Note: the PDK is modified. The flow below ran on IHP SG13G2 with a modified .lib file, in which the cells' delays, pin capacitances and power were randomly rescaled. The results are therefore not those of the original IHP SG13G2. The other PDK files (.lef, .gds, wire RC) are unchanged.

<file path="config.mk">
export PLATFORM = ihp-sg13g2
export DESIGN_NAME = interrupt_controller_flat
export DESIGN_NICKNAME = d
export VERILOG_FILES = /design/src/rtl/interrupt_controller_if.sv /design/src/rtl/interrupt_controller.sv /design/src/flat_wrapper.sv
export SDC_FILE = /design/constraint.sdc
export NUM_CORES = 1
export LEC_CHECK = 0
export BUFFER_PORTS_ARGS = -buffer_cell sg13g2_buf_2
export CAP_MARGIN = 20
export CORE_ASPECT_RATIO = 1.1
export CORE_UTILIZATION = 35
export DETAILED_ROUTE_END_ITERATION = 8
export HOLD_SLACK_MARGIN = 0.05
export LIB_FILES = /design/modified/sg13g2_stdcell_typ_1p20V_25C.lib
export PLACE_DENSITY = 0.62
export SLEW_MARGIN = 40
export SYNTH_ARGS = -nofsm -noshare
export SYNTH_HDL_FRONTEND = slang
export SYNTH_SLANG_ARGS = --single-unit
</file>
<file path="constraint.sdc">
create_clock -name clk -period 1.15 [get_ports clk]
set_input_delay 0.0575 -clock clk [delete_from_list [all_inputs] [get_ports clk]]
set_output_delay 0.0575 -clock clk [all_outputs]
set_load 0.005 [all_outputs]
</file>
<file path="src/rtl/interrupt_controller_if.sv">
// ============================================================================
// Module   : interrupt_controller_if
// Brief    : Configuration register bus between a bus master and the
//            interrupt controller.
// Revision : 1.0
// ============================================================================
`default_nettype none

interface interrupt_controller_if;
    logic       cfg_we;
    logic [1:0] cfg_addr;
    logic [7:0] cfg_wdata;
    logic [7:0] cfg_rdata;

    modport master (
        output cfg_we,
        output cfg_addr,
        output cfg_wdata,
        input  cfg_rdata
    );

    modport slave (
        input  cfg_we,
        input  cfg_addr,
        input  cfg_wdata,
        output cfg_rdata
    );
endinterface

`default_nettype wire

</file>
<file path="src/rtl/interrupt_controller.sv">
// ============================================================================
// Module   : interrupt_controller
// Brief    : Single-level, non-nesting, fixed-priority interrupt controller
//            with edge-detected pending bits, mask and global enable.
// Revision : 1.0
// ============================================================================
`default_nettype none

module interrupt_controller #(
    parameter int NUM_IRQ = 8
) (
    input  wire               clk,
    input  wire               reset,
    input  wire [NUM_IRQ-1:0] irq_req,
    input  wire               instr_step,
    input  wire               ret_i,
    interrupt_controller_if.slave cfg,
    output logic              int_mux,
    output logic              in_service,
    output logic [2:0]        int_id
);

    localparam logic [7:0] c_VALID = 8'((16'd1 << NUM_IRQ) - 16'd1);

    localparam logic [1:0] c_ADDR_MASK = 2'd0;
    localparam logic [1:0] c_ADDR_PEND = 2'd1;
    localparam logic [1:0] c_ADDR_CTRL = 2'd2;
    localparam logic [1:0] c_ADDR_ID   = 2'd3;

    typedef enum logic [1:0] {
        S_IDLE    = 2'd0,
        S_VECTOR  = 2'd1,
        S_SERVICE = 2'd2
    } state_t;

    state_t     r_state;
    logic [7:0] r_samp;
    logic [7:0] r_samp_d;
    logic [7:0] r_pend;
    logic [7:0] r_mask;
    logic       r_gie;
    logic       r_int_mux;
    logic       r_in_service;
    logic [2:0] r_int_id;

    logic [7:0] w_irq8;
    logic [7:0] w_edge;
    logic [7:0] w_cand;
    logic [7:0] w_ack;
    logic [7:0] w_w1c;
    logic [7:0] w_pend_nxt;
    logic [2:0] w_first_id;
    logic       w_wr_mask;
    logic       w_wr_pend;
    logic       w_wr_ctrl;
    logic [7:0] w_rdata;

    // Widen the request vector to the 8-bit register width; unused lanes tie low.
    generate
        for (genvar gi = 0; gi < 8; gi++) begin : g_irq
            if (gi < NUM_IRQ) begin : g_used
                assign w_irq8[gi] = irq_req[gi];
            end else begin : g_unused
                assign w_irq8[gi] = 1'b0;
            end
        end
    endgenerate

    assign w_wr_mask  = cfg.cfg_we && (cfg.cfg_addr == c_ADDR_MASK);
    assign w_wr_pend  = cfg.cfg_we && (cfg.cfg_addr == c_ADDR_PEND);
    assign w_wr_ctrl  = cfg.cfg_we && (cfg.cfg_addr == c_ADDR_CTRL);

    assign w_edge     = r_samp & ~r_samp_d;
    assign w_cand     = r_pend & r_mask;
    assign w_ack      = ((r_state == S_VECTOR) && instr_step) ? (8'd1 << r_int_id) : 8'd0;
    assign w_w1c      = w_wr_pend ? cfg.cfg_wdata : 8'd0;
    // A fresh edge overrides any clear landing on the same bit.
    assign w_pend_nxt = ((r_pend & ~w_w1c & ~w_ack) | w_edge) & c_VALID;

    always_comb begin
        w_first_id = 3'd0;
        for (int i = 7; i >= 0; i--) begin
            if (w_cand[i]) begin
                w_first_id = 3'(i);
            end
        end
    end

    always_ff @(posedge clk or posedge reset) begin
        if (reset) begin
            r_samp   <= 8'd0;
            r_samp_d <= 8'd0;
            r_pend   <= 8'd0;
            r_mask   <= 8'd0;
        end else begin
            r_samp   <= w_irq8;
            r_samp_d <= r_samp;
            r_pend   <= w_pend_nxt;
            if (w_wr_mask) begin
                r_mask <= cfg.cfg_wdata & c_VALID;
            end
        end
    end

    // Hardware GIE updates (vector entry, return) take precedence over a
    // simultaneous software write to CTRL.
    always_ff @(posedge clk or posedge reset) begin
        if (reset) begin
            r_state      <= S_IDLE;
            r_gie        <= 1'b0;
            r_int_mux    <= 1'b0;
            r_in_service <= 1'b0;
            r_int_id     <= 3'd0;
        end else begin
            if (w_wr_ctrl) begin
                r_gie <= cfg.cfg_wdata[0];
            end
            case (r_state)
                S_IDLE: begin
                    if (r_gie && (w_cand != 8'd0)) begin
                        r_state   <= S_VECTOR;
                        r_int_mux <= 1'b1;
                        r_int_id  <= w_first_id;
                        r_gie     <= 1'b0;
                    end
                end
                S_VECTOR: begin
                    if (instr_step) begin
                        r_state      <= S_SERVICE;
                        r_int_mux    <= 1'b0;
                        r_in_service <= 1'b1;
                    end
                end
                S_SERVICE: begin
                    if (ret_i) begin
                        r_state      <= S_IDLE;
                        r_in_service <= 1'b0;
                        r_gie        <= 1'b1;
                    end
                end
                default: begin
                    r_state      <= S_IDLE;
                    r_int_mux    <= 1'b0;
                    r_in_service <= 1'b0;
                end
            endcase
        end
    end

    always_comb begin
        w_rdata = 8'd0;
        case (cfg.cfg_addr)
            c_ADDR_MASK: w_rdata = r_mask;
            c_ADDR_PEND: w_rdata = r_pend;
            c_ADDR_CTRL: w_rdata = {6'd0, r_in_service, r_gie};
            c_ADDR_ID:   w_rdata = {5'd0, r_int_id};
            default:     w_rdata = 8'd0;
        endcase
    end

    assign cfg.cfg_rdata = w_rdata;
    assign int_mux       = r_int_mux;
    assign in_service    = r_in_service;
    assign int_id        = r_int_id;

endmodule

`default_nettype wire
</file>
<file path="src/flat_wrapper.sv">
// flat-port wrapper written by rule: the top's interface ports become plain ports
module interrupt_controller_flat 
#(
    parameter int NUM_IRQ = 8
)
  (clk, reset, irq_req, instr_step, ret_i, int_mux, in_service, int_id, cfg_cfg_we, cfg_cfg_addr, cfg_cfg_wdata, cfg_cfg_rdata);
  interrupt_controller_if cfg_i ();
  input  wire clk;
  input  wire reset;
  input  wire [NUM_IRQ-1:0] irq_req;
  input  wire instr_step;
  input  wire ret_i;
  output logic int_mux;
  output logic in_service;
  output logic [2:0] int_id;
  input wire logic [$bits(cfg_i.cfg_we)-1:0] cfg_cfg_we;
  input wire logic [$bits(cfg_i.cfg_addr)-1:0] cfg_cfg_addr;
  input wire logic [$bits(cfg_i.cfg_wdata)-1:0] cfg_cfg_wdata;
  output wire logic [$bits(cfg_i.cfg_rdata)-1:0] cfg_cfg_rdata;
  assign cfg_i.cfg_we = cfg_cfg_we;
  assign cfg_i.cfg_addr = cfg_cfg_addr;
  assign cfg_i.cfg_wdata = cfg_cfg_wdata;
  assign cfg_cfg_rdata = cfg_i.cfg_rdata;
  interrupt_controller #(.NUM_IRQ(NUM_IRQ)) u_core (.clk(clk), .reset(reset), .irq_req(irq_req), .instr_step(instr_step), .ret_i(ret_i), .cfg(cfg_i), .int_mux(int_mux), .in_service(in_service), .int_id(int_id));
endmodule
</file>
<file path="ihp-sg13g2_excerpts/config.mk">
# Some lines of ihp-sg13g2/config.mk
# A value set with ?= is a default, which the design's own settings replace.
export DONT_USE_CELLS += \
sg13g2_lgcp_1 \
sg13g2_sighold \
sg13g2_slgcp_1 \
sg13g2_dfrbp_2
export MIN_ROUTING_LAYER    ?= Metal2
export MAX_ROUTING_LAYER    ?= Metal5
</file>
<file path="ihp-sg13g2_excerpts/tech.lef">
# Some lines of ihp-sg13g2/lef/sg13g2_tech.lef
LAYER Metal2
  TYPE ROUTING ;
  DIRECTION VERTICAL ;
  PITCH 0.48 ;
  WIDTH 0.20 ;
END Metal2
LAYER Metal3
  TYPE ROUTING ;
  DIRECTION HORIZONTAL ;
  PITCH 0.42 ;
  WIDTH 0.20 ;
END Metal3
LAYER Metal4
  TYPE ROUTING ;
  DIRECTION VERTICAL ;
  PITCH 0.48 ;
  WIDTH 0.20 ;
END Metal4
LAYER Metal5
  TYPE ROUTING ;
  DIRECTION HORIZONTAL ;
  PITCH 0.42 ;
  WIDTH 0.20 ;
END Metal5
# Some lines of ihp-sg13g2/lef/sg13g2_stdcell.lef
SITE CoreSite
  CLASS CORE ;
  SIZE 0.48 BY 3.78 ;
END CoreSite
</file>
<file path="ihp-sg13g2_excerpts/setRC.tcl">
# Some lines of ihp-sg13g2/setRC.tcl
# Resistance in kohm and capacitance in pF, per um of wire. Final timing uses extracted values instead.
set_layer_rc -layer Metal2 -resistance 2.53519E-03 -capacitance 1.69121E-04
set_layer_rc -layer Metal3 -resistance 1.54329E-03 -capacitance 1.82832E-04
set_layer_rc -layer Metal4 -resistance 6.31424E-04 -capacitance 1.66454E-04
set_layer_rc -layer Metal5 -resistance 6.84051E-04 -capacitance 8.57431E-05
set_wire_rc -signal -resistance 2.07259E-03 -capacitance 1.73072E-04
set_wire_rc -clock -resistance 2.48603E-03 -capacitance 1.44812E-04
</file>
<file path="ihp-sg13g2_excerpts/modified/cells.lib">
/* modified .lib (not the original values) */
/* Excerpt of the modified library that the flow read. It holds, for a selection of cell families,
   the type with the most total area after synthesis (run 1). It also covers part of the worst setup
   path after layout (run 1). Some of that path's arcs have their delay table, with only the index
   points near the path's slews and loads. Of an arc's conditions, only those that set its delay on
   the path are kept. Further tables are examples, with their first few index points only. Other
   cells, attributes and tables are omitted. */
/* /design/modified/sg13g2_stdcell_typ_1p20V_25C.lib (modified) */
library (sg13g2_stdcell_typ_1p20V_25C) {
  delay_model : table_lookup;
  capacitive_load_unit (1,pf);
  leakage_power_unit : "1pW";
  time_unit : "1ns";
  voltage_unit : "1V";
  input_threshold_pct_fall : 50;
  input_threshold_pct_rise : 50;
  nom_voltage : 1.2;
  output_threshold_pct_fall : 50;
  output_threshold_pct_rise : 50;
  slew_lower_threshold_pct_fall : 20;
  slew_lower_threshold_pct_rise : 20;
  slew_upper_threshold_pct_fall : 80;
  slew_upper_threshold_pct_rise : 80;
  power_lut_template (POWER_7x7ds1) {
    variable_1 : input_transition_time;
    variable_2 : total_output_net_capacitance;
  }
  lu_table_template (TIMING_DELAY_7x7ds1) {
    variable_1 : input_net_transition;
    variable_2 : total_output_net_capacitance;
  }
  power_lut_template (passive_POWER_7x1ds1) {
    variable_1 : input_transition_time;
  }
  cell (sg13g2_a21o_1) {
    area : 12.7008;
    pin (X) {
      direction : "output";
      function : "((A1*A2)+B1)";
      max_capacitance : 0.3;
      timing () {
        related_pin : "B1";
        timing_sense : positive_unate;
        timing_type : combinational;
        when : "(A1 * !A2)";
        cell_fall (TIMING_DELAY_7x7ds1) {
          index_1 ("0.0186, 0.0966");
          index_2 ("0.001, 0.0234");
          values ( \
            "0.082929, 0.142373", \
            "0.112746, 0.172532" \
          );
        }
      }
    }
    pin (A1) {
      direction : "input";
      capacitance : 0.00399484;
      rise_capacitance : 0.00398367;
      fall_capacitance : 0.00400603;
    }
    pin (A2) {
      direction : "input";
      capacitance : 0.00412679;
      rise_capacitance : 0.00419154;
      fall_capacitance : 0.00406202;
    }
    pin (B1) {
      direction : "input";
      capacitance : 0.0038685;
      rise_capacitance : 0.00396306;
      fall_capacitance : 0.00377395;
    }
  }
  cell (sg13g2_a22oi_1) {
    area : 10.8486;
    cell_leakage_power : 337.442;
    pin (Y) {
      direction : "output";
      function : "!((A1*A2)+(B1*B2))";
      max_capacitance : 0.3;
      timing () {
        related_pin : "A2";
        timing_sense : negative_unate;
        timing_type : combinational;
        when : "(A1 * B1)";
        cell_rise (TIMING_DELAY_7x7ds1) {
          index_1 ("0.0186, 0.0966");
          index_2 ("0.001, 0.0234, 0.039");
          values ( \
            "0.0564801, 0.176796, 0.259111", \
            "0.0841222, 0.207875, 0.290698" \
          );
        }
      }
    }
    pin (A1) {
      direction : "input";
      capacitance : 0.00456231;
      rise_capacitance : 0.00452844;
      fall_capacitance : 0.00459618;
    }
    pin (A2) {
      direction : "input";
      capacitance : 0.00455066;
      rise_capacitance : 0.00462618;
      fall_capacitance : 0.00447517;
    }
    pin (B1) {
      direction : "input";
      capacitance : 0.00446567;
      rise_capacitance : 0.00466732;
      fall_capacitance : 0.00426403;
    }
    pin (B2) {
      direction : "input";
      capacitance : 0.00443262;
      rise_capacitance : 0.00452582;
      fall_capacitance : 0.00433944;
    }
  }
  cell (sg13g2_and2_2) {
    area : 10.8864;
    cell_leakage_power : 464.807;
    pin (X) {
      direction : "output";
      function : "(A*B)";
      max_capacitance : 0.6;
      timing () {
        related_pin : "B";
        timing_sense : positive_unate;
        timing_type : combinational;
        cell_fall (TIMING_DELAY_7x7ds1) {
          index_1 ("0.0966, 0.174");
          index_2 ("0.001, 0.0468");
          values ( \
            "0.0924583, 0.145547", \
            "0.115205, 0.16994" \
          );
        }
      }
    }
    pin (A) {
      direction : "input";
      capacitance : 0.00324946;
      rise_capacitance : 0.00325458;
      fall_capacitance : 0.00324433;
    }
    pin (B) {
      direction : "input";
      capacitance : 0.00326812;
      rise_capacitance : 0.0033426;
      fall_capacitance : 0.00319364;
    }
  }
  cell (sg13g2_buf_2) {
    area : 9.072;
    cell_leakage_power : 337.674;
    pin (X) {
      direction : "output";
      function : "A";
      max_capacitance : 0.6;
      timing () {
        related_pin : "A";
        timing_sense : positive_unate;
        timing_type : combinational;
        cell_rise (TIMING_DELAY_7x7ds1) {
          index_1 ("0.0186, 0.0966");
          index_2 ("0.001, 0.0468, 0.078");
          values ( \
            "0.0527042, 0.11863, 0.159769", \
            "0.0878979, 0.15484, 0.195934" \
          );
        }
      }
    }
    pin (A) {
      direction : "input";
      capacitance : 0.00261926;
      rise_capacitance : 0.002663;
      fall_capacitance : 0.00257552;
    }
  }
  cell (sg13g2_dfrbpq_1) {
    area : 48.9888;
    cell_leakage_power : 1056.77;
    pin (Q) {
      direction : "output";
      function : "IQ";
      max_capacitance : 0.3;
      timing () {
        related_pin : "CLK";
        timing_sense : non_unate;
        timing_type : rising_edge;
        cell_fall (TIMING_DELAY_7x7ds1) {
          index_1 ("0.0186, 0.0966");
          index_2 ("0.0234, 0.039");
          values ( \
            "0.19448, 0.22667", \
            "0.229573, 0.261891" \
          );
        }
      }
    }
    pin (CLK) {
      direction : "input";
      capacitance : 0.00393295;
      rise_capacitance : 0.00421648;
      fall_capacitance : 0.00360216;
      internal_power () {
        rise_power (passive_POWER_7x1ds1) {
          index_1 ("0.0186, 0.0966");
          values ( \
            "0.0110468, 0.0106605" \
          );
        }
      }
    }
    pin (D) {
      direction : "input";
      capacitance : 0.00201586;
      rise_capacitance : 0.00200153;
      fall_capacitance : 0.0020302;
    }
    pin (RESET_B) {
      direction : "input";
      capacitance : 0.00722306;
      rise_capacitance : 0.00723716;
      fall_capacitance : 0.0072113;
    }
    ff (IQ,IQN) {
      clear : "RESET_B'";
      clocked_on : "CLK";
      next_state : "D";
    }
  }
  cell (sg13g2_inv_1) {
    area : 5.4432;
    cell_leakage_power : 153.098;
    pin (Y) {
      direction : "output";
      function : "!(A)";
      max_capacitance : 0.3;
      timing () {
        related_pin : "A";
        timing_sense : negative_unate;
        timing_type : combinational;
        cell_rise (TIMING_DELAY_7x7ds1) {
          index_1 ("0.0186, 0.0966");
          index_2 ("0.001, 0.0234");
          values ( \
            "0.0168631, 0.0696155", \
            "0.0326634, 0.104451" \
          );
        }
      }
    }
    pin (A) {
      direction : "input";
      capacitance : 0.00338359;
      rise_capacitance : 0.00344466;
      fall_capacitance : 0.00332254;
    }
  }
  cell (sg13g2_mux2_1) {
    area : 18.144;
    cell_leakage_power : 300.534;
    pin (X) {
      direction : "output";
      function : "(!S*A0)+(S*A1)";
      max_capacitance : 0.3;
      timing () {
        related_pin : "A0";
        timing_sense : positive_unate;
        timing_type : combinational;
        cell_rise (TIMING_DELAY_7x7ds1) {
          index_1 ("0.0186, 0.0966, 0.174");
          index_2 ("0.001, 0.0234");
          values ( \
            "0.0489904, 0.092782", \
            "0.0710123, 0.11501", \
            "0.0859981, 0.13055" \
          );
        }
      }
      internal_power () {
        related_pin : "S";
        rise_power (POWER_7x7ds1) {
          index_1 ("0.0186, 0.0966");
          index_2 ("0.001, 0.0234");
          values ( \
            "0.00934907, 0.00974109", \
            "0.00925499, 0.00962713" \
          );
        }
      }
    }
    pin (A0) {
      direction : "input";
      capacitance : 0.00311422;
      rise_capacitance : 0.00316177;
      fall_capacitance : 0.00306665;
    }
    pin (A1) {
      direction : "input";
      capacitance : 0.00323076;
      rise_capacitance : 0.00327813;
      fall_capacitance : 0.0031834;
    }
    pin (S) {
      direction : "input";
      capacitance : 0.00565635;
      rise_capacitance : 0.00570818;
      fall_capacitance : 0.00560451;
    }
  }
  cell (sg13g2_nand2b_1) {
    area : 9.072;
    cell_leakage_power : 225.082;
    pin (Y) {
      direction : "output";
      function : "!(!A_N*B)";
      max_capacitance : 0.3;
    }
    pin (A_N) {
      direction : "input";
      capacitance : 0.00293726;
      rise_capacitance : 0.00297645;
      fall_capacitance : 0.00289806;
    }
    pin (B) {
      direction : "input";
      capacitance : 0.00396323;
      rise_capacitance : 0.00411826;
      fall_capacitance : 0.00380822;
    }
  }
  cell (sg13g2_nand4_1) {
    area : 10.8864;
    pin (Y) {
      direction : "output";
      function : "!(A*B*C*D)";
      max_capacitance : 0.3;
      timing () {
        related_pin : "A";
        timing_sense : negative_unate;
        timing_type : combinational;
        cell_fall (TIMING_DELAY_7x7ds1) {
          index_1 ("0.174, 0.3294");
          index_2 ("0.001, 0.0234");
          values ( \
            "0.0589877, 0.175592", \
            "0.0742777, 0.210438" \
          );
        }
      }
    }
    pin (A) {
      direction : "input";
      capacitance : 0.00376105;
      rise_capacitance : 0.00380224;
      fall_capacitance : 0.00371985;
    }
    pin (B) {
      direction : "input";
      capacitance : 0.00394355;
      rise_capacitance : 0.00407014;
      fall_capacitance : 0.00381693;
    }
    pin (C) {
      direction : "input";
      capacitance : 0.00396808;
      rise_capacitance : 0.00411133;
      fall_capacitance : 0.00382483;
    }
    pin (D) {
      direction : "input";
      capacitance : 0.00392914;
      rise_capacitance : 0.00408886;
      fall_capacitance : 0.00376942;
    }
  }
  cell (sg13g2_nor3_1) {
    area : 9.072;
    cell_leakage_power : 153.085;
    pin (Y) {
      direction : "output";
      function : "!(A+B+C)";
      max_capacitance : 0.3;
      timing () {
        related_pin : "A";
        timing_sense : negative_unate;
        timing_type : combinational;
        cell_rise (TIMING_DELAY_7x7ds1) {
          index_1 ("0.0186, 0.0966, 0.174");
          index_2 ("0.001, 0.0234, 0.039");
          values ( \
            "0.0629486, 0.225994, 0.337956", \
            "0.0839188, 0.248447, 0.360761", \
            "0.0966542, 0.26624, 0.378729" \
          );
        }
      }
    }
    pin (A) {
      direction : "input";
      capacitance : 0.00340241;
      rise_capacitance : 0.00335625;
      fall_capacitance : 0.00344856;
    }
    pin (B) {
      direction : "input";
      capacitance : 0.00341515;
      rise_capacitance : 0.00340429;
      fall_capacitance : 0.00342602;
    }
    pin (C) {
      direction : "input";
      capacitance : 0.0032756;
      rise_capacitance : 0.00336308;
      fall_capacitance : 0.00318811;
    }
  }
  cell (sg13g2_o21ai_1) {
    area : 9.072;
    cell_leakage_power : 168.431;
    pin (Y) {
      direction : "output";
      function : "!((A1+A2)*B1)";
      max_capacitance : 0.3;
      timing () {
        related_pin : "A1";
        timing_sense : negative_unate;
        timing_type : combinational;
        cell_rise (TIMING_DELAY_7x7ds1) {
          index_1 ("0.0186, 0.0966, 0.174");
          index_2 ("0.001, 0.0234");
          values ( \
            "0.0401049, 0.134176", \
            "0.057209, 0.153619", \
            "0.0683304, 0.170259" \
          );
        }
      }
      internal_power () {
        related_pin : "B1";
        rise_power (POWER_7x7ds1) {
          index_1 ("0.0186, 0.0966, 0.174");
          index_2 ("0.001, 0.0234");
          values ( \
            "0.00139817, 0.00182217", \
            "0.00127155, 0.00162731", \
            "0.00139397, 0.00150788" \
          );
        }
      }
    }
    pin (A1) {
      direction : "input";
      capacitance : 0.00354013;
      rise_capacitance : 0.00363739;
      fall_capacitance : 0.00344287;
    }
    pin (A2) {
      direction : "input";
      capacitance : 0.00350763;
      rise_capacitance : 0.00370392;
      fall_capacitance : 0.00331134;
    }
    pin (B1) {
      direction : "input";
      capacitance : 0.00337011;
      rise_capacitance : 0.0034646;
      fall_capacitance : 0.00327562;
    }
  }
  cell (sg13g2_or2_1) {
    area : 9.072;
    cell_leakage_power : 257.365;
    pin (X) {
      direction : "output";
      function : "(A+B)";
      max_capacitance : 0.3;
      timing () {
        related_pin : "A";
        timing_sense : positive_unate;
        timing_type : combinational;
        cell_rise (TIMING_DELAY_7x7ds1) {
          index_1 ("0.0186, 0.0966, 0.174");
          index_2 ("0.001, 0.0234, 0.039");
          values ( \
            "0.0360747, 0.0782982, 0.106095", \
            "0.0598595, 0.102418, 0.130249", \
            "0.0751981, 0.118313, 0.146118" \
          );
        }
      }
    }
    pin (A) {
      direction : "input";
      capacitance : 0.00249344;
      rise_capacitance : 0.00248389;
      fall_capacitance : 0.00250297;
    }
    pin (B) {
      direction : "input";
      capacitance : 0.00232009;
      rise_capacitance : 0.00237245;
      fall_capacitance : 0.00226772;
    }
  }
}
</file>
(results with the modified .lib)
### Yosys cells after proc, flatten, opt, wreduce, memory -nomap -nowiden

Cells that the tools add are included.

| operators by class | value |
|---|---|
| bitwise operators | 10 |
| shifts and indexed selects | 1 |
| eq/ne operators | 8 |
| reduce and logical (&&, ||, !) cells | 12 |
| mux-type cells | 25 |

Operator list:

| cell | number |
|---|---|
| bitwise AND 8 bit | 4 |
| case mux 8 bit (4 select lines) | 1 |
| 2-to-1 mux 3 bit | 8 |
| inverter 8 bit | 3 |
| 2-to-1 mux 8 bit | 2 |
| AND reduction 3 bit | 3 |
| bitwise OR 8 bit | 1 |
| nonzero test 8 bit | 1 |
| left shift 1 x 3 -> 8 bit (first input constant) | 1 |
| 2-to-1 mux 1 bit | 7 |
| == test 2 bit (second input constant) | 3 |
| 2-to-1 mux 2 bit | 3 |
| case mux 1 bit (3 select lines) | 2 |
| case mux 2 bit (3 select lines) | 1 |
| logical AND 1 bit | 5 |
| == test 2 x 1 -> 1 bit (second input constant) | 2 |
| zero test 2 bit | 2 |
| != test 2 bit (second input constant) | 2 |
| != test 2 x 1 -> 1 bit (second input constant) | 1 |
| inverter 1 bit | 2 |
| case mux 1 bit (2 select lines) | 1 |
| AND reduction 2 bit | 1 |

| word-level totals | value |
|---|---|
| register bits | 40 |
| word-level logic and storage cells | 65 |
| input bits | 23 |
| output and inout bits | 13 |

### Depth between registers and ports, before layout

Gate-level depths: netlist (run 1).

| logic depth | value |
|---|---|
| depth after elaboration | 9 |
| depth in mapped cells | 5 |
| depth with buffers taken out | 4 |

### Worst setup path after synthesis (run 1)

OpenSTA, ideal clock, no wires.

| path | value |
|---|---|
| path kind | reg2reg |
| start point | register u_core.r_mask[2] |
| end point | register u_core.r_int_mux (netlist: u_core.int_mux) |
| period minus slack after synthesis | 0.764 ns |
| required time | 1.040 ns |
| arrival | 0.654 ns |
| setup slack | 0.386 ns |
| cell stages (with the launch flop) | 5 |
| setup time | 0.110 ns |
| path buffers | 0 |
| cell sequence | dfrbpq_1 > a22oi_1 > nand4_1 > and2_2 > a21o_1 |

| on the way | value |
|---|---|
| word-level cells in the longest chain between the ends | 5 |

RTL lines:

| element | RTL line | RTL |
|---|---|---|
| from (decl) | interrupt_controller.sv:40 | `logic [7:0] r_mask;` |
| from (signal assigned) | interrupt_controller.sv:100 | `r_mask <= cfg.cfg_wdata & c_VALID;` |
| bitwise AND 8 bit | interrupt_controller.sv:74 | `assign w_cand = r_pend & r_mask;` |
| nonzero test 8 bit | interrupt_controller.sv:120 | `if (r_gie && (w_cand != 8'd0)) begin` |
| logical AND 1 bit | interrupt_controller.sv:120 |  |
| != test 2 x 1 -> 1 bit (no line) | - |  |
| AND reduction 3 bit (no line) | - |  |
| to (signal assigned) | interrupt_controller.sv:122 | `r_int_mux <= 1'b1;` |
| to (signal assigned) | interrupt_controller.sv:130 | `r_int_mux <= 1'b0;` |
| to (signal assigned) | interrupt_controller.sv:143 | `r_int_mux <= 1'b0;` |
| to (decl) | interrupt_controller.sv:42 | `logic r_int_mux;` |

Every way passes these cells.
A chain may end at the register's enable or synchronous reset.

### Final worst setup path (run 1)

| path | value |
|---|---|
| start point | register u_core.r_mask[2] |
| end point | register u_core.r_state[0] |

| on the way | value |
|---|---|
| word-level cells in the longest chain between the ends | 5 |

RTL lines:

| element | RTL line | RTL |
|---|---|---|
| bitwise AND 8 bit | interrupt_controller.sv:74 |  |
| nonzero test 8 bit | interrupt_controller.sv:120 |  |
| logical AND 1 bit | interrupt_controller.sv:120 |  |
| != test 2 x 1 -> 1 bit (no line) | - |  |
| AND reduction 3 bit (no line) | - |  |
| to (signal assigned) | interrupt_controller.sv:121 | `r_state <= S_VECTOR;` |
| to (signal assigned) | interrupt_controller.sv:129 | `r_state <= S_SERVICE;` |
| to (signal assigned) | interrupt_controller.sv:136 | `r_state <= S_IDLE;` |
| to (decl) | interrupt_controller.sv:36 | `state_t r_state;` |

Every way passes these cells.

### Cells and area after synthesis (run 1), for the excerpt's cell types

Instances and area:

| cell type | number | total area (um2) |
|---|---|---|
| dfrbpq_1 | 40 | 1,959.6 |
| o21ai_1 | 23 | 208.7 |
| mux2_1 | 9 | 163.3 |
| nand2b_1 | 14 | 127.0 |
| inv_1 | 17 | 92.5 |
| a22oi_1 | 7 | 75.9 |
| a21o_1 | 3 | 38.1 |
| buf_2 | 4 | 36.3 |
| nor3_1 | 4 | 36.3 |
| nand4_1 | 2 | 21.8 |
| and2_2 | 1 | 10.9 |
| or2_1 | 1 | 9.1 |
| types not in the excerpt (12) | 46 | 486.3 |
| all cells | 171 | 3,265.7 |

### Worst setup path after layout (run 1), arc by arc

Loads are pin plus wire capacitance. Wire resistance can move a delay away from a plain table lookup.

| start of the path | value |
|---|---|
| path kind | reg2reg |
| clock arrival at the launching flip-flop | 0.2149 ns |

Arcs:

| cell type | arc | transitions | input wire delay (ns) | input slew (ns) | load (pF) | cell delay (ns) | arrival at the output (ns) |
|---|---|---|---|---|---|---|---|
| dfrbpq_1 | CLK to Q | rise to fall | 0.0000 | 0.0399 | 0.0270 | 0.2114 | 0.4263 |
| a22oi_1 | A2 to Y | fall to rise | 0.0002 | 0.0823 | 0.0290 | 0.2319 | 0.6584 |
| nand4_1 | A to Y | rise to fall | 0.0005 | 0.2490 | 0.0103 | 0.1186 | 0.7774 |
| and2_2 | B to X | fall to fall | 0.0001 | 0.1000 | 0.0124 | 0.1067 | 0.8842 |
| a21o_1 | B1 to X | fall to fall | 0.0000 | 0.0286 | 0.0047 | 0.0965 | 0.9807 |

| at the end point | value |
|---|---|
| arrival | 0.9808 ns |
| required time | 1.2658 ns |
| setup slack | 0.2851 ns |

(results with the modified .lib)
==> impl_metrics.xml, run 1 <==
<?xml version="1.0" encoding="UTF-8"?>
<metrics>
  <group name="cells_and_area">
    <metric name="syn_to_final_growth" unit="%">24.6</metric>
    <metric name="drive_gt1_frac" unit="">0.212</metric>
    <metric name="num-nets-final" unit="">266</metric>
    <metric name="fill_cells" unit="">553</metric>
    <metric name="sequential_cell_area" unit="µm²">1960</metric>
    <metric name="final_common_cell" unit="">sg13g2_dfrbpq_1</metric>
    <metric name="final_cell_mix" unit="">sg13g2_dfrbpq_1 (40), sg13g2_buf_2 (37), sg13g2_o21ai_1 (23)</metric>
    <metric name="multi_input_comb_area" unit="µm²">1160</metric>
    <metric name="antenna_diodes" unit="">0</metric>
    <metric name="postLayoutCoreUtil" unit="">0.452</metric>
  </group>
  <group name="synth">
    <metric name="postSynthAreaPerCell" unit="µm²">19.1</metric>
    <metric name="yosys_register_bits" unit="">40</metric>
    <metric name="dominant_combinational_cell_family_by_area_after_synthesis" unit="">simple AND/OR/NAND/NOR gates</metric>
    <metric name="number_of_nets_produced_by_synthesis" unit="">194</metric>
    <metric name="post_synth_num_cell_types" unit="">24</metric>
    <metric name="syn_inst" unit="">171</metric>
    <metric name="post_synth_mux_area_share" unit="">0.0795</metric>
    <metric name="synth_simple_gate_area_share" unit="">0.149</metric>
    <metric name="synthXorXnorAreaFrac" unit="">0</metric>
    <metric name="synth_compound_area_frac" unit="">0.125</metric>
    <metric name="yosysSeqAreaShare" unit="">0.600</metric>
    <metric name="ys.warnings.count" unit="">1</metric>
    <metric name="post_synth_instance_area" unit="µm²">3270</metric>
  </group>
  <group name="timing">
    <metric name="setup_viol_count_final" unit="">0</metric>
    <metric name="worst_slew_pin_slew" unit="ns">0.303</metric>
    <metric name="peak_freq" unit="MHz">1160</metric>
    <metric name="timing.final.crit_period" unit="ns">0.865</metric>
    <metric name="fanout_violations" unit="">0</metric>
    <metric name="final_hold_violations" unit="">0</metric>
    <metric name="slew_viol_final" unit="">0</metric>
    <metric name="fin_worst_skew" unit="ns">0.00533</metric>
    <metric name="totalNegativeSetupSlack" unit="ns">0</metric>
    <metric name="grt_setup_unrepaired" unit="">no</metric>
    <metric name="slew_headroom" unit="">0.879</metric>
    <metric name="finalCritPeriodShare" unit="">0.752</metric>
  </group>
  <group name="placement">
    <metric name="place.port_buffers" unit="">35</metric>
    <metric name="gp_routability_congestion" unit="">0.470</metric>
    <metric name="hpwlAfterDp" unit="µm">4480</metric>
  </group>
  <group name="clock_tree">
    <metric name="clk_sinks" unit="">40</metric>
    <metric name="clk-insertion-delay-late" unit="ns">0.22</metric>
    <metric name="cts_tree" unit="">built</metric>
    <metric name="cts_h_tree_lvls" unit="">3</metric>
    <metric name="cts.path.max_buffers" unit="">2</metric>
    <metric name="clock_transition_time_at_the_flip_flop_clock_pins_of_the_worst_setup_and_hold_paths" unit="ns">0.04</metric>
    <metric name="cts-resized-gates" unit="">0</metric>
    <metric name="number_of_buffers_inserted_by_post_cts_setup_repair" unit="">0</metric>
    <metric name="cts.hold.buffers_added" unit="">17</metric>
    <metric name="cts_made_buffers" unit="">9</metric>
    <metric name="clock-root-buffer" unit="">sg13g2_buf_4</metric>
  </group>
  <group name="pwr">
    <metric name="vdd_drop_max" unit="V">0.0102</metric>
    <metric name="cell_internal_pwr" unit="mW">2.76</metric>
    <metric name="static-leakage-power" unit="nW">652</metric>
    <metric name="power.share.sequential" unit="">0.650</metric>
    <metric name="power.switching_fraction" unit="">0.253</metric>
    <metric name="clock_power_share" unit="">0.166</metric>
    <metric name="combPwrFrac" unit="">0.184</metric>
    <metric name="sw_power" unit="µW">937</metric>
    <metric name="powerDensity" unit="nW/µm²">908</metric>
  </group>
  <group name="drt">
    <metric name="drc" unit="">0</metric>
    <metric name="wire_per_inst" unit="µm">24.7</metric>
    <metric name="antenna_left" unit="">0</metric>
    <metric name="route.final.wire_length" unit="µm">5960</metric>
    <metric name="detailedRoute.firstPassIterationCount" unit="">4</metric>
    <metric name="dr.first_iter.drc_count" unit="">58</metric>
    <metric name="dr_total_vias" unit="">1420</metric>
    <metric name="viasPerCell" unit="">5.89</metric>
  </group>
  <group name="setup_path">
    <metric name="critPathLaunch" unit="">u_core.r_mask[2]</metric>
    <metric name="worstSetupPathType" unit="">reg -&gt; reg</metric>
    <metric name="critPathArrivalTime" unit="ns">0.98</metric>
    <metric name="timing.critical_path.fanout_max" unit="">6</metric>
    <metric name="r2r_start" unit="">u_core.r_mask[2]</metric>
    <metric name="cp-start-kind" unit="">flip-flop</metric>
    <metric name="crit_path_end_kind" unit="">flip-flop</metric>
    <metric name="worstPathRequired" unit="ns">1.27</metric>
  </group>
  <group name="min_path">
    <metric name="holdCritPathClass" unit="">in -&gt; reg</metric>
    <metric name="min_from" unit="">cfg_cfg_we</metric>
  </group>
  <group name="floorplan">
    <metric name="nWellTaps" unit="">0</metric>
    <metric name="die_width" unit="µm">127</metric>
    <metric name="pin_count" unit="">36</metric>
    <metric name="core_box_area" unit="µm²">9010</metric>
    <metric name="fp.dieArea" unit="µm²">17300</metric>
    <metric name="fp-row-count" unit="">26</metric>
    <metric name="floorplan.die.height" unit="µm">136</metric>
    <metric name="floorplan.initialDensity" unit="">0.362</metric>
  </group>
  <group name="global_route">
    <metric name="grt_use_total" unit="">0.0508</metric>
    <metric name="globalRouteOverflowTotal" unit="">0</metric>
    <metric name="first_global_vias" unit="">1528</metric>
    <metric name="antenna_found_initial" unit="">0</metric>
    <metric name="grt_start_max_net_pins" unit="">9</metric>
    <metric name="grt_pass1_wl" unit="µm">9350</metric>
  </group>
  <group name="run">
    <metric name="maxCapViolCount" unit="">0</metric>
  </group>
  <group name="status">
    <metric name="outcome" unit="">complete, no violations</metric>
  </group>
</metrics>
-- kinds of logic after synthesis --
family | count (synthesis)
flip-flops | 40
multiplexers | 12
AO/OA/AOI/OAI | 42
AND/OR/NAND/NOR | 53
buffers and inverters | 24
-- metrics by stage --
| step | hold WS (ns) | power, mW | worst slack [ns] | std cells | cell area [µm²] |
|---|---|---|---|---|---|
| finish | 0.0979 | 3.69 | 0.285 | 241 | 4070 |
| global route | 0.0971 | 3.88 | 0.229 | 241 | 4070 |
| detailed placement | 0.143 | 3.07 | 0.308 | 214 | 3650 |
| floorplan | 0.0875 | 2.81 | 0.0980 | 171 | 3270 |
| CTS | 0.0584 | 3.72 | 0.301 | 240 | 4050 |
| global placement | 0.143 | 3.07 | 0.329 | 214 | 3650 |
-- cell type report --
class                           instances  share of cell area
Timing Repair Buffer                   68               0.180
Inverter                               17              0.0227
Clock buffer                            9              0.0321
Sequential cell                        40               0.481
Multi-Input combinational cell        107               0.284
-- cells in the mapped netlist --
cell             instances  area (µm²)
sg13g2_nor4_1            3        32.7
sg13g2_nand3b_1          4        50.8
sg13g2_nand3_1           2        18.1
sg13g2_and2_1            1        9.07
sg13g2_a221oi_1          1        14.5
sg13g2_inv_1            17        92.5
sg13g2_a21oi_1           8        72.6
sg13g2_nand4_1           2        21.8
sg13g2_and2_2            1        10.9
sg13g2_a21o_1            3        38.1
sg13g2_nor3_1            4        36.3
sg13g2_nand2_1          16         116
sg13g2_dfrbpq_1         40        1960
sg13g2_nor3_2            2        32.7
sg13g2_o21ai_1          23         209
sg13g2_buf_2             4        36.3
sg13g2_mux2_1            9         163
sg13g2_mux4_1            2        76.2
sg13g2_nor2_1            3        21.8
sg13g2_a22oi_1           7        75.9
sg13g2_buf_1             3        21.8
sg13g2_mux2_2            1        20.0
sg13g2_nand2b_1         14         127
sg13g2_or2_1             1        9.07
-- path summary, 6_finish.rpt --
path	to	slack (ns)	depth (start not counted)
worst max-delay path	u_core.r_state[0]	0.29	4
worst min-delay path	u_core.r_gie	0.1	5
worst max register to register	u_core.r_state[0]	0.29	4
worst min register to register	u_core.r_samp_d[6]	0.20	0
max in group asynchronous	u_core.r_pend[3]	0.65	3
min in group asynchronous	u_core.in_service	0.13	2
-- state kept, by name, indices dropped and copies added (netlist names) --
register           cells
u_core.in_service      1
u_core.int_id          3
u_core.int_mux         1
u_core.r_gie           1
u_core.r_mask          8
u_core.r_pend          8
u_core.r_samp          8
u_core.r_samp_d        8
u_core.r_state         2
-- critical path, stage by stage, from the launching register on --
cell	delay, ns
sg13g2_dfrbpq_1	0.21
sg13g2_a22oi_1	0.23
sg13g2_nand4_1	0.12
sg13g2_and2_2	0.11
sg13g2_a21o_1	0.10
-- metal layers --
metal   track usage  vias up  share of wire  routed length, µm
Metal5            0        -              0                  0
Metal4            0        0          0.021                123
Metal3       0.0811       15           0.44               2630
Metal2        0.128      639           0.54               3210
Metal1            -      766              -                  -
-- power groups by stage --
stage               clock network (mW)  logic, mW  registers (mW)
floorplan                            0      0.470            2.34
global placement                     0      0.653            2.41
detailed placement                   0      0.649            2.42
CTS                              0.630      0.688            2.40
global route                     0.686      0.767            2.43
finish                           0.614      0.679            2.40
No activity file was read; power rests on OpenSTA's default activity.
==> run 2: changes to the inputs <==
- clock period: 1.15 -> 0.8 ns (I/O delays scaled with it)
(results with the modified .lib)
==> run 2 against run 1 <==
  * Utilization up 2.5 points
  * Sequential power up 40%
  * Via count up 5.9%
  * Sequential share of layout area down 2.4 points
==> impl_metrics.xml, run 2 (synthesized netlist as in run 1, its figures left out) <==
<?xml version="1.0" encoding="UTF-8"?>
<metrics>
  <group name="status">
    <metric name="outcome" unit="">complete, no violations</metric>
  </group>
  <group name="placement">
    <metric name="place_ws" unit="ns">0.0405</metric>
    <metric name="place.port_buffers" unit="">35</metric>
    <metric name="hpwlAfterDp" unit="µm">4670</metric>
    <metric name="gp_routability_congestion" unit="">0.471</metric>
  </group>
  <group name="drt">
    <metric name="metal3_wirelength" unit="µm">2840</metric>
    <metric name="detailedRoute.firstPassIterationCount" unit="">4</metric>
    <metric name="detailroute.wirelength.metal4" unit="µm">227</metric>
    <metric name="viasPerCell" unit="">5.74</metric>
    <metric name="wire_per_inst" unit="µm">23.7</metric>
    <metric name="dr_total_vias" unit="">1504</metric>
    <metric name="wl_metal2" unit="µm">3140</metric>
    <metric name="route.final.wire_length" unit="µm">6220</metric>
    <metric name="dr.first_iter.drc_count" unit="">51</metric>
    <metric name="drc" unit="">0</metric>
    <metric name="antenna_left" unit="">0</metric>
  </group>
  <group name="timing">
    <metric name="setup_viol_count_final" unit="">0</metric>
    <metric name="timing.final.crit_period" unit="ns">0.765</metric>
    <metric name="fin_worst_skew" unit="ns">0.00550</metric>
    <metric name="final_hold_violations" unit="">0</metric>
    <metric name="worst_slew_pin_slew" unit="ns">0.155</metric>
    <metric name="fanout_violations" unit="">0</metric>
    <metric name="slew_headroom" unit="">0.938</metric>
    <metric name="whs" unit="ns">0.0711</metric>
    <metric name="peak_freq" unit="MHz">1310</metric>
    <metric name="slew_viol_final" unit="">0</metric>
    <metric name="worst_path_setup_slack_after_routing" unit="ns">0.0351</metric>
    <metric name="finalCritPeriodShare" unit="">0.956</metric>
    <metric name="grt_setup_unrepaired" unit="">yes</metric>
  </group>
  <group name="clock_tree">
    <metric name="cts_made_buffers" unit="">9</metric>
    <metric name="cts_tree" unit="">built</metric>
    <metric name="clk_sinks" unit="">40</metric>
    <metric name="clock_transition_time_at_the_flip_flop_clock_pins_of_the_worst_setup_and_hold_paths" unit="ns">0.05</metric>
    <metric name="clk-insertion-delay-late" unit="ns">0.21</metric>
    <metric name="cts.path.max_buffers" unit="">2</metric>
    <metric name="clock-root-buffer" unit="">sg13g2_buf_4</metric>
    <metric name="cts_h_tree_lvls" unit="">3</metric>
  </group>
  <group name="cells_and_area">
    <metric name="postLayoutCoreUtil" unit="">0.476</metric>
    <metric name="syn_to_final_growth" unit="%">31.4</metric>
    <metric name="final_cell_mix" unit="">sg13g2_buf_2 (45), sg13g2_dfrbpq_1 (37), sg13g2_o21ai_1 (23)</metric>
    <metric name="antenna_diodes" unit="">0</metric>
    <metric name="final_common_cell" unit="">sg13g2_buf_2</metric>
    <metric name="num-nets-final" unit="">287</metric>
    <metric name="drive_gt1_frac" unit="">0.252</metric>
  </group>
  <group name="run">
    <metric name="maxCapViolCount" unit="">0</metric>
  </group>
  <group name="global_route">
    <metric name="globalRouteOverflowTotal" unit="">0</metric>
    <metric name="grt_use_total" unit="">0.0527</metric>
    <metric name="antenna_found_initial" unit="">0</metric>
    <metric name="grt_pass1_wl" unit="µm">9810</metric>
    <metric name="grt_start_max_net_pins" unit="">9</metric>
    <metric name="first_global_vias" unit="">1609</metric>
  </group>
  <group name="setup_path">
    <metric name="worst_setup_path_endpoint" unit="">u_core.r_state[0]</metric>
    <metric name="worstPathRequired" unit="ns">0.91</metric>
    <metric name="worstSetupPathType" unit="">reg -&gt; reg</metric>
    <metric name="r2r_setup_slack" unit="ns">0.04</metric>
    <metric name="critPathTopFamily" unit="">compound AO/OA/AOI/OAI gates</metric>
    <metric name="critPathLaunch" unit="">u_core.r_mask[3]</metric>
    <metric name="cp-start-kind" unit="">flip-flop</metric>
    <metric name="crit_path_max_incr_delay" unit="ns">0.21</metric>
    <metric name="timing.rr.end" unit="">u_core.r_state[0]</metric>
    <metric name="critical_path_buf_inv_count" unit="">0</metric>
    <metric name="path_depth" unit="">4</metric>
    <metric name="critical_path.slowest_cell" unit="">sg13g2_dfrbpq_1</metric>
    <metric name="path_cells" unit="">a22oi_1, nand4_1, and2_2, a21o_1</metric>
    <metric name="timing.critical_path.fanout_max" unit="">4</metric>
    <metric name="rr_worst_depth" unit="">4</metric>
    <metric name="r2r_start" unit="">u_core.r_mask[3]</metric>
    <metric name="critPathArrivalTime" unit="ns">0.88</metric>
    <metric name="crit_path_end_kind" unit="">flip-flop</metric>
  </group>
  <group name="min_path">
    <metric name="holdCritPathClass" unit="">in -&gt; async</metric>
  </group>
  <group name="pwr">
    <metric name="vdd_drop_max" unit="V">0.00463</metric>
    <metric name="powerDensity" unit="nW/µm²">1290</metric>
    <metric name="totalPowerFinal" unit="mW">5.55</metric>
    <metric name="static-leakage-power" unit="nW">638</metric>
  </group>
  <group name="floorplan">
    <metric name="floorplan.die.height" unit="µm">136</metric>
    <metric name="fp-row-count" unit="">26</metric>
    <metric name="fp.dieArea" unit="µm²">17300</metric>
    <metric name="core_box_area" unit="µm²">9010</metric>
    <metric name="pin_count" unit="">36</metric>
    <metric name="floorplan.initialDensity" unit="">0.362</metric>
    <metric name="die_width" unit="µm">127</metric>
    <metric name="nWellTaps" unit="">0</metric>
  </group>
</metrics>
## run 2: cell type report
type,count,area (µm²)
Clock buffer,9,131
Fill cell,528,4720
Inverter,17,94.3
Multi-Input combinational cell,107,1160
Sequential cell,40,1970
Timing Repair Buffer,89,947
## run 2: stage by stage
| step | cell area [µm²] | setup TNS [ns] | instances |
|---|---|---|---|
| 2_1_floorplan | 3270 | 0 | 171 |
| 3_3_place_gp | 3780 | 0 | 229 |
| 3_5_place_dp | 3780 | 0 | 229 |
| 4_1_cts | 4210 | 0 | 256 |
| 5_1_grt | 4290 | -0.0432 | 262 |
| 6_report | 4290 | 0 | 262 |
## run 2: worst min path at each step
stage / startpoint / endpoint / slack, ns
final: reset / u_core.r_samp[0] / 0.07
after global routing: reset / u_core.r_samp[0] / 0.07
after CTS: reset / u_core.r_samp[0] / 0.07
after detailed placement: irq_req[4] / u_core.r_samp[4] / 0.13
after global placement: irq_req[2] / u_core.r_samp[2] / 0.13
after floorplan: irq_req[0] / u_core.r_samp[0] / 0.07
## run 2: repair_timing
action                     CTS  global route
pin swaps                    0             1
resized for setup            2             5
hold endpoints to repair    29             0
gates cloned                 0             0
setup endpoints to repair    2             6
setup buffers                0             6
hold buffers                18             0
## run 2: power breakdown
part           switching [mW]  internal (mW)
clock                   0.519          0.369
combinational           0.702          0.594
sequential              0.209           3.16
## run 2: worst reg2reg max path, stage delays in order, from the launching register on
cell and delay, ns:
sg13g2_dfrbpq_1 0.21, sg13g2_a22oi_1 0.14, sg13g2_nand4_1 0.11, sg13g2_and2_2 0.11, sg13g2_a21o_1 0.10
## run 2: metal layers
| metal | GRT usage | share of wire | vias up |
|---|---|---|---|
| Metal1 | - | - | 807 |
| Metal2 | 0.129 | 0.50 | 663 |
| Metal3 | 0.0869 | 0.46 | 32 |
| Metal4 | 0 | 0.036 | 2 |
| Metal5 | 0 | 0.0021 | - |
==> run 3: changes to the inputs <==
- clock period: 0.8 -> 0.9 ns (I/O delays scaled with it)
(results with the modified .lib)
==> run 3 against run 2 <==
  * Sequential share of layout area increased by 2.0 points
  * Critical path depth unchanged
  * Hold slack improved by 0.0087 ns
  * Utilization decreased by 2.2 points
  * First-iteration DRC count increased by 37%
  * Total power decreased by 14%
  * Worst setup slack improved by 0.043 ns
  * Largest power group unchanged
  * Non-clock buffer count decreased by 17
  * Final cell count decreased by 6.5%
  * Combinational power decreased by 29%
==> impl_metrics.xml, run 3 (synthesized netlist as in run 1, its figures left out) <==
<?xml version="1.0" encoding="UTF-8"?>
<metrics>
  <group name="floorplan">
    <metric name="die_width" unit="µm">127</metric>
    <metric name="fp.dieArea" unit="µm²">17300</metric>
    <metric name="nWellTaps" unit="">0</metric>
    <metric name="floorplan.initialDensity" unit="">0.362</metric>
    <metric name="floorplan.die.height" unit="µm">136</metric>
    <metric name="core_box_area" unit="µm²">9010</metric>
    <metric name="pin_count" unit="">36</metric>
    <metric name="fp-row-count" unit="">26</metric>
  </group>
  <group name="timing">
    <metric name="slew_headroom" unit="">0.895</metric>
    <metric name="worst_slew_pin_slew" unit="ns">0.264</metric>
    <metric name="grt_setup_unrepaired" unit="">no</metric>
    <metric name="worst_path_setup_slack_after_routing" unit="ns">0.0780</metric>
    <metric name="finalCritPeriodShare" unit="">0.913</metric>
    <metric name="timing.final.crit_period" unit="ns">0.822</metric>
    <metric name="fin_worst_skew" unit="ns">0.00303</metric>
    <metric name="final_hold_violations" unit="">0</metric>
    <metric name="slew_viol_final" unit="">0</metric>
    <metric name="setup_viol_count_final" unit="">0</metric>
    <metric name="peak_freq" unit="MHz">1220</metric>
    <metric name="fanout_violations" unit="">0</metric>
    <metric name="whs" unit="ns">0.0798</metric>
    <metric name="totalNegativeSetupSlack" unit="ns">0</metric>
  </group>
  <group name="drt">
    <metric name="wire_per_inst" unit="µm">24.6</metric>
    <metric name="route.final.wire_length" unit="µm">6030</metric>
    <metric name="drc" unit="">0</metric>
    <metric name="antenna_left" unit="">0</metric>
    <metric name="dr.first_iter.drc_count" unit="">70</metric>
    <metric name="detailedRoute.firstPassIterationCount" unit="">4</metric>
    <metric name="viasPerCell" unit="">5.90</metric>
    <metric name="dr_total_vias" unit="">1445</metric>
  </group>
  <group name="clock_tree">
    <metric name="cts_tree" unit="">built</metric>
    <metric name="clk_sinks" unit="">40</metric>
    <metric name="clock-root-buffer" unit="">sg13g2_buf_4</metric>
    <metric name="clock_transition_time_at_the_flip_flop_clock_pins_of_the_worst_setup_and_hold_paths" unit="ns">0.04</metric>
    <metric name="cts-resized-gates" unit="">0</metric>
    <metric name="clk-insertion-delay-late" unit="ns">0.21</metric>
    <metric name="cts_h_tree_lvls" unit="">3</metric>
    <metric name="cts_made_buffers" unit="">9</metric>
    <metric name="cts.path.max_buffers" unit="">2</metric>
  </group>
  <group name="pwr">
    <metric name="powerDensity" unit="nW/µm²">1160</metric>
    <metric name="vdd_drop_max" unit="V">0.0149</metric>
    <metric name="totalPowerFinal" unit="mW">4.76</metric>
    <metric name="static-leakage-power" unit="nW">652</metric>
  </group>
  <group name="global_route">
    <metric name="first_global_vias" unit="">1593</metric>
    <metric name="antenna_found_initial" unit="">0</metric>
    <metric name="grt_use_total" unit="">0.0519</metric>
    <metric name="grt_pass1_wl" unit="µm">9630</metric>
    <metric name="globalRouteOverflowTotal" unit="">0</metric>
    <metric name="grt_start_max_net_pins" unit="">9</metric>
  </group>
  <group name="run">
    <metric name="maxCapViolCount" unit="">0</metric>
  </group>
  <group name="setup_path">
    <metric name="r2r_start" unit="">u_core.r_mask[1]</metric>
    <metric name="critical_path.slowest_cell" unit="">sg13g2_dfrbpq_1</metric>
    <metric name="timing.rr.end" unit="">u_core.int_mux</metric>
    <metric name="critPathTopFamily" unit="">compound AO/OA/AOI/OAI gates</metric>
    <metric name="crit_path_end_kind" unit="">flip-flop</metric>
    <metric name="r2r_setup_slack" unit="ns">0.08</metric>
    <metric name="worstPathRequired" unit="ns">1.01</metric>
    <metric name="path_cells" unit="">a22oi_1, nand4_1, and2_2, a21o_1</metric>
    <metric name="critPathArrivalTime" unit="ns">0.93</metric>
    <metric name="crit_path_max_incr_delay" unit="ns">0.22</metric>
    <metric name="cp-start-kind" unit="">flip-flop</metric>
    <metric name="worstSetupPathType" unit="">reg -&gt; reg</metric>
    <metric name="rr_worst_depth" unit="">4</metric>
    <metric name="timing.critical_path.fanout_max" unit="">5</metric>
    <metric name="critical_path_buf_inv_count" unit="">0</metric>
  </group>
  <group name="cells_and_area">
    <metric name="drive_gt1_frac" unit="">0.220</metric>
    <metric name="finalNonFillerCells" unit="">245</metric>
    <metric name="post-route-cell-area" unit="µm²">4100</metric>
    <metric name="syn_to_final_growth" unit="%">25.5</metric>
    <metric name="final_cell_mix" unit="">sg13g2_buf_2 (40), sg13g2_dfrbpq_1 (40), sg13g2_o21ai_1 (23)</metric>
    <metric name="postLayoutCoreUtil" unit="">0.455</metric>
    <metric name="antenna_diodes" unit="">0</metric>
    <metric name="num-nets-final" unit="">270</metric>
  </group>
  <group name="placement">
    <metric name="detailed_place.area" unit="µm²">3670</metric>
    <metric name="gp_routability_congestion" unit="">0.469</metric>
    <metric name="place.port_buffers" unit="">35</metric>
    <metric name="hpwlAfterDp" unit="µm">4590</metric>
    <metric name="dp.cells" unit="">218</metric>
    <metric name="place_ws" unit="ns">0.0758</metric>
  </group>
  <group name="min_path">
    <metric name="holdCritPathClass" unit="">in -&gt; async</metric>
  </group>
  <group name="status">
    <metric name="outcome" unit="">complete, no violations</metric>
  </group>
</metrics>
## run 3: cell types whose count changed in the layout (fill, tap and decap cells not counted)
| cell | delta |
|---|---|
| sg13g2_buf_4 | -1 |
| sg13g2_buf_1 | -8 |
| sg13g2_dfrbpq_2 | -3 |
| sg13g2_buf_2 | -5 |
| sg13g2_buf_8 | -3 |
| sg13g2_dfrbpq_1 | +3 |
## run 3: worst register-to-register path: stages (launching register included)
cell	delay [ns]
sg13g2_dfrbpq_1	0.22
sg13g2_a22oi_1	0.19
sg13g2_nand4_1	0.11
sg13g2_and2_2	0.11
sg13g2_a21o_1	0.09
## run 3: worst max-delay path by stage
| stage | from | to | cells after the start |
|---|---|---|---|
| 4_1_cts | u_core.r_mask[1] | u_core.int_mux | 4 |
| 6_report | u_core.r_mask[1] | u_core.int_mux | 4 |
| 5_1_grt | u_core.r_mask[1] | u_core.r_state[0] | 4 |
| 3_3_place_gp | u_core.r_mask[1] | u_core.r_state[0] | 4 |
| 3_5_place_dp | u_core.r_mask[1] | u_core.int_mux | 4 |
| 2_1_floorplan | u_core.r_mask[2] | u_core.int_mux | 4 |
## run 3: what timing repair did
action                                  CTS  global route
setup buffers                             0             0
endpoints found under the hold margin    28             0
endpoints found under the setup margin    0             0
hold buffers                             18             0
## run 3: routing by layer
| metal | share of wire | global-route usage | wire length [µm] | vias up |
|---|---|---|---|---|
| Metal1 | - | - | - | 773 |
| Metal2 | 0.54 | 0.134 | 3240 | 657 |
| Metal3 | 0.45 | 0.0800 | 2720 | 15 |
| Metal4 | 0.012 | 0 | 75 | 0 |
| Metal5 | 0 | 0 | 0 | - |
## run 3: final cells by class
| cell class | count | area [µm²] |
|---|---|---|
| flip-flops and latches | 40 | 1960 |
| clock buffers | 9 | 131 |
| repair buffers | 72 | 758 |
| multi-input cells | 107 | 1160 |
| inverters | 17 | 94.3 |
| fillers | 548 | 4910 |
## run 3: report_power, final
| group | switching (mW) | internal [mW] | total [mW] |
|---|---|---|---|
| combinational | 0.498 | 0.422 | 0.920 |
| sequential | 0.262 | 2.80 | 3.06 |
| clock | 0.451 | 0.328 | 0.779 |
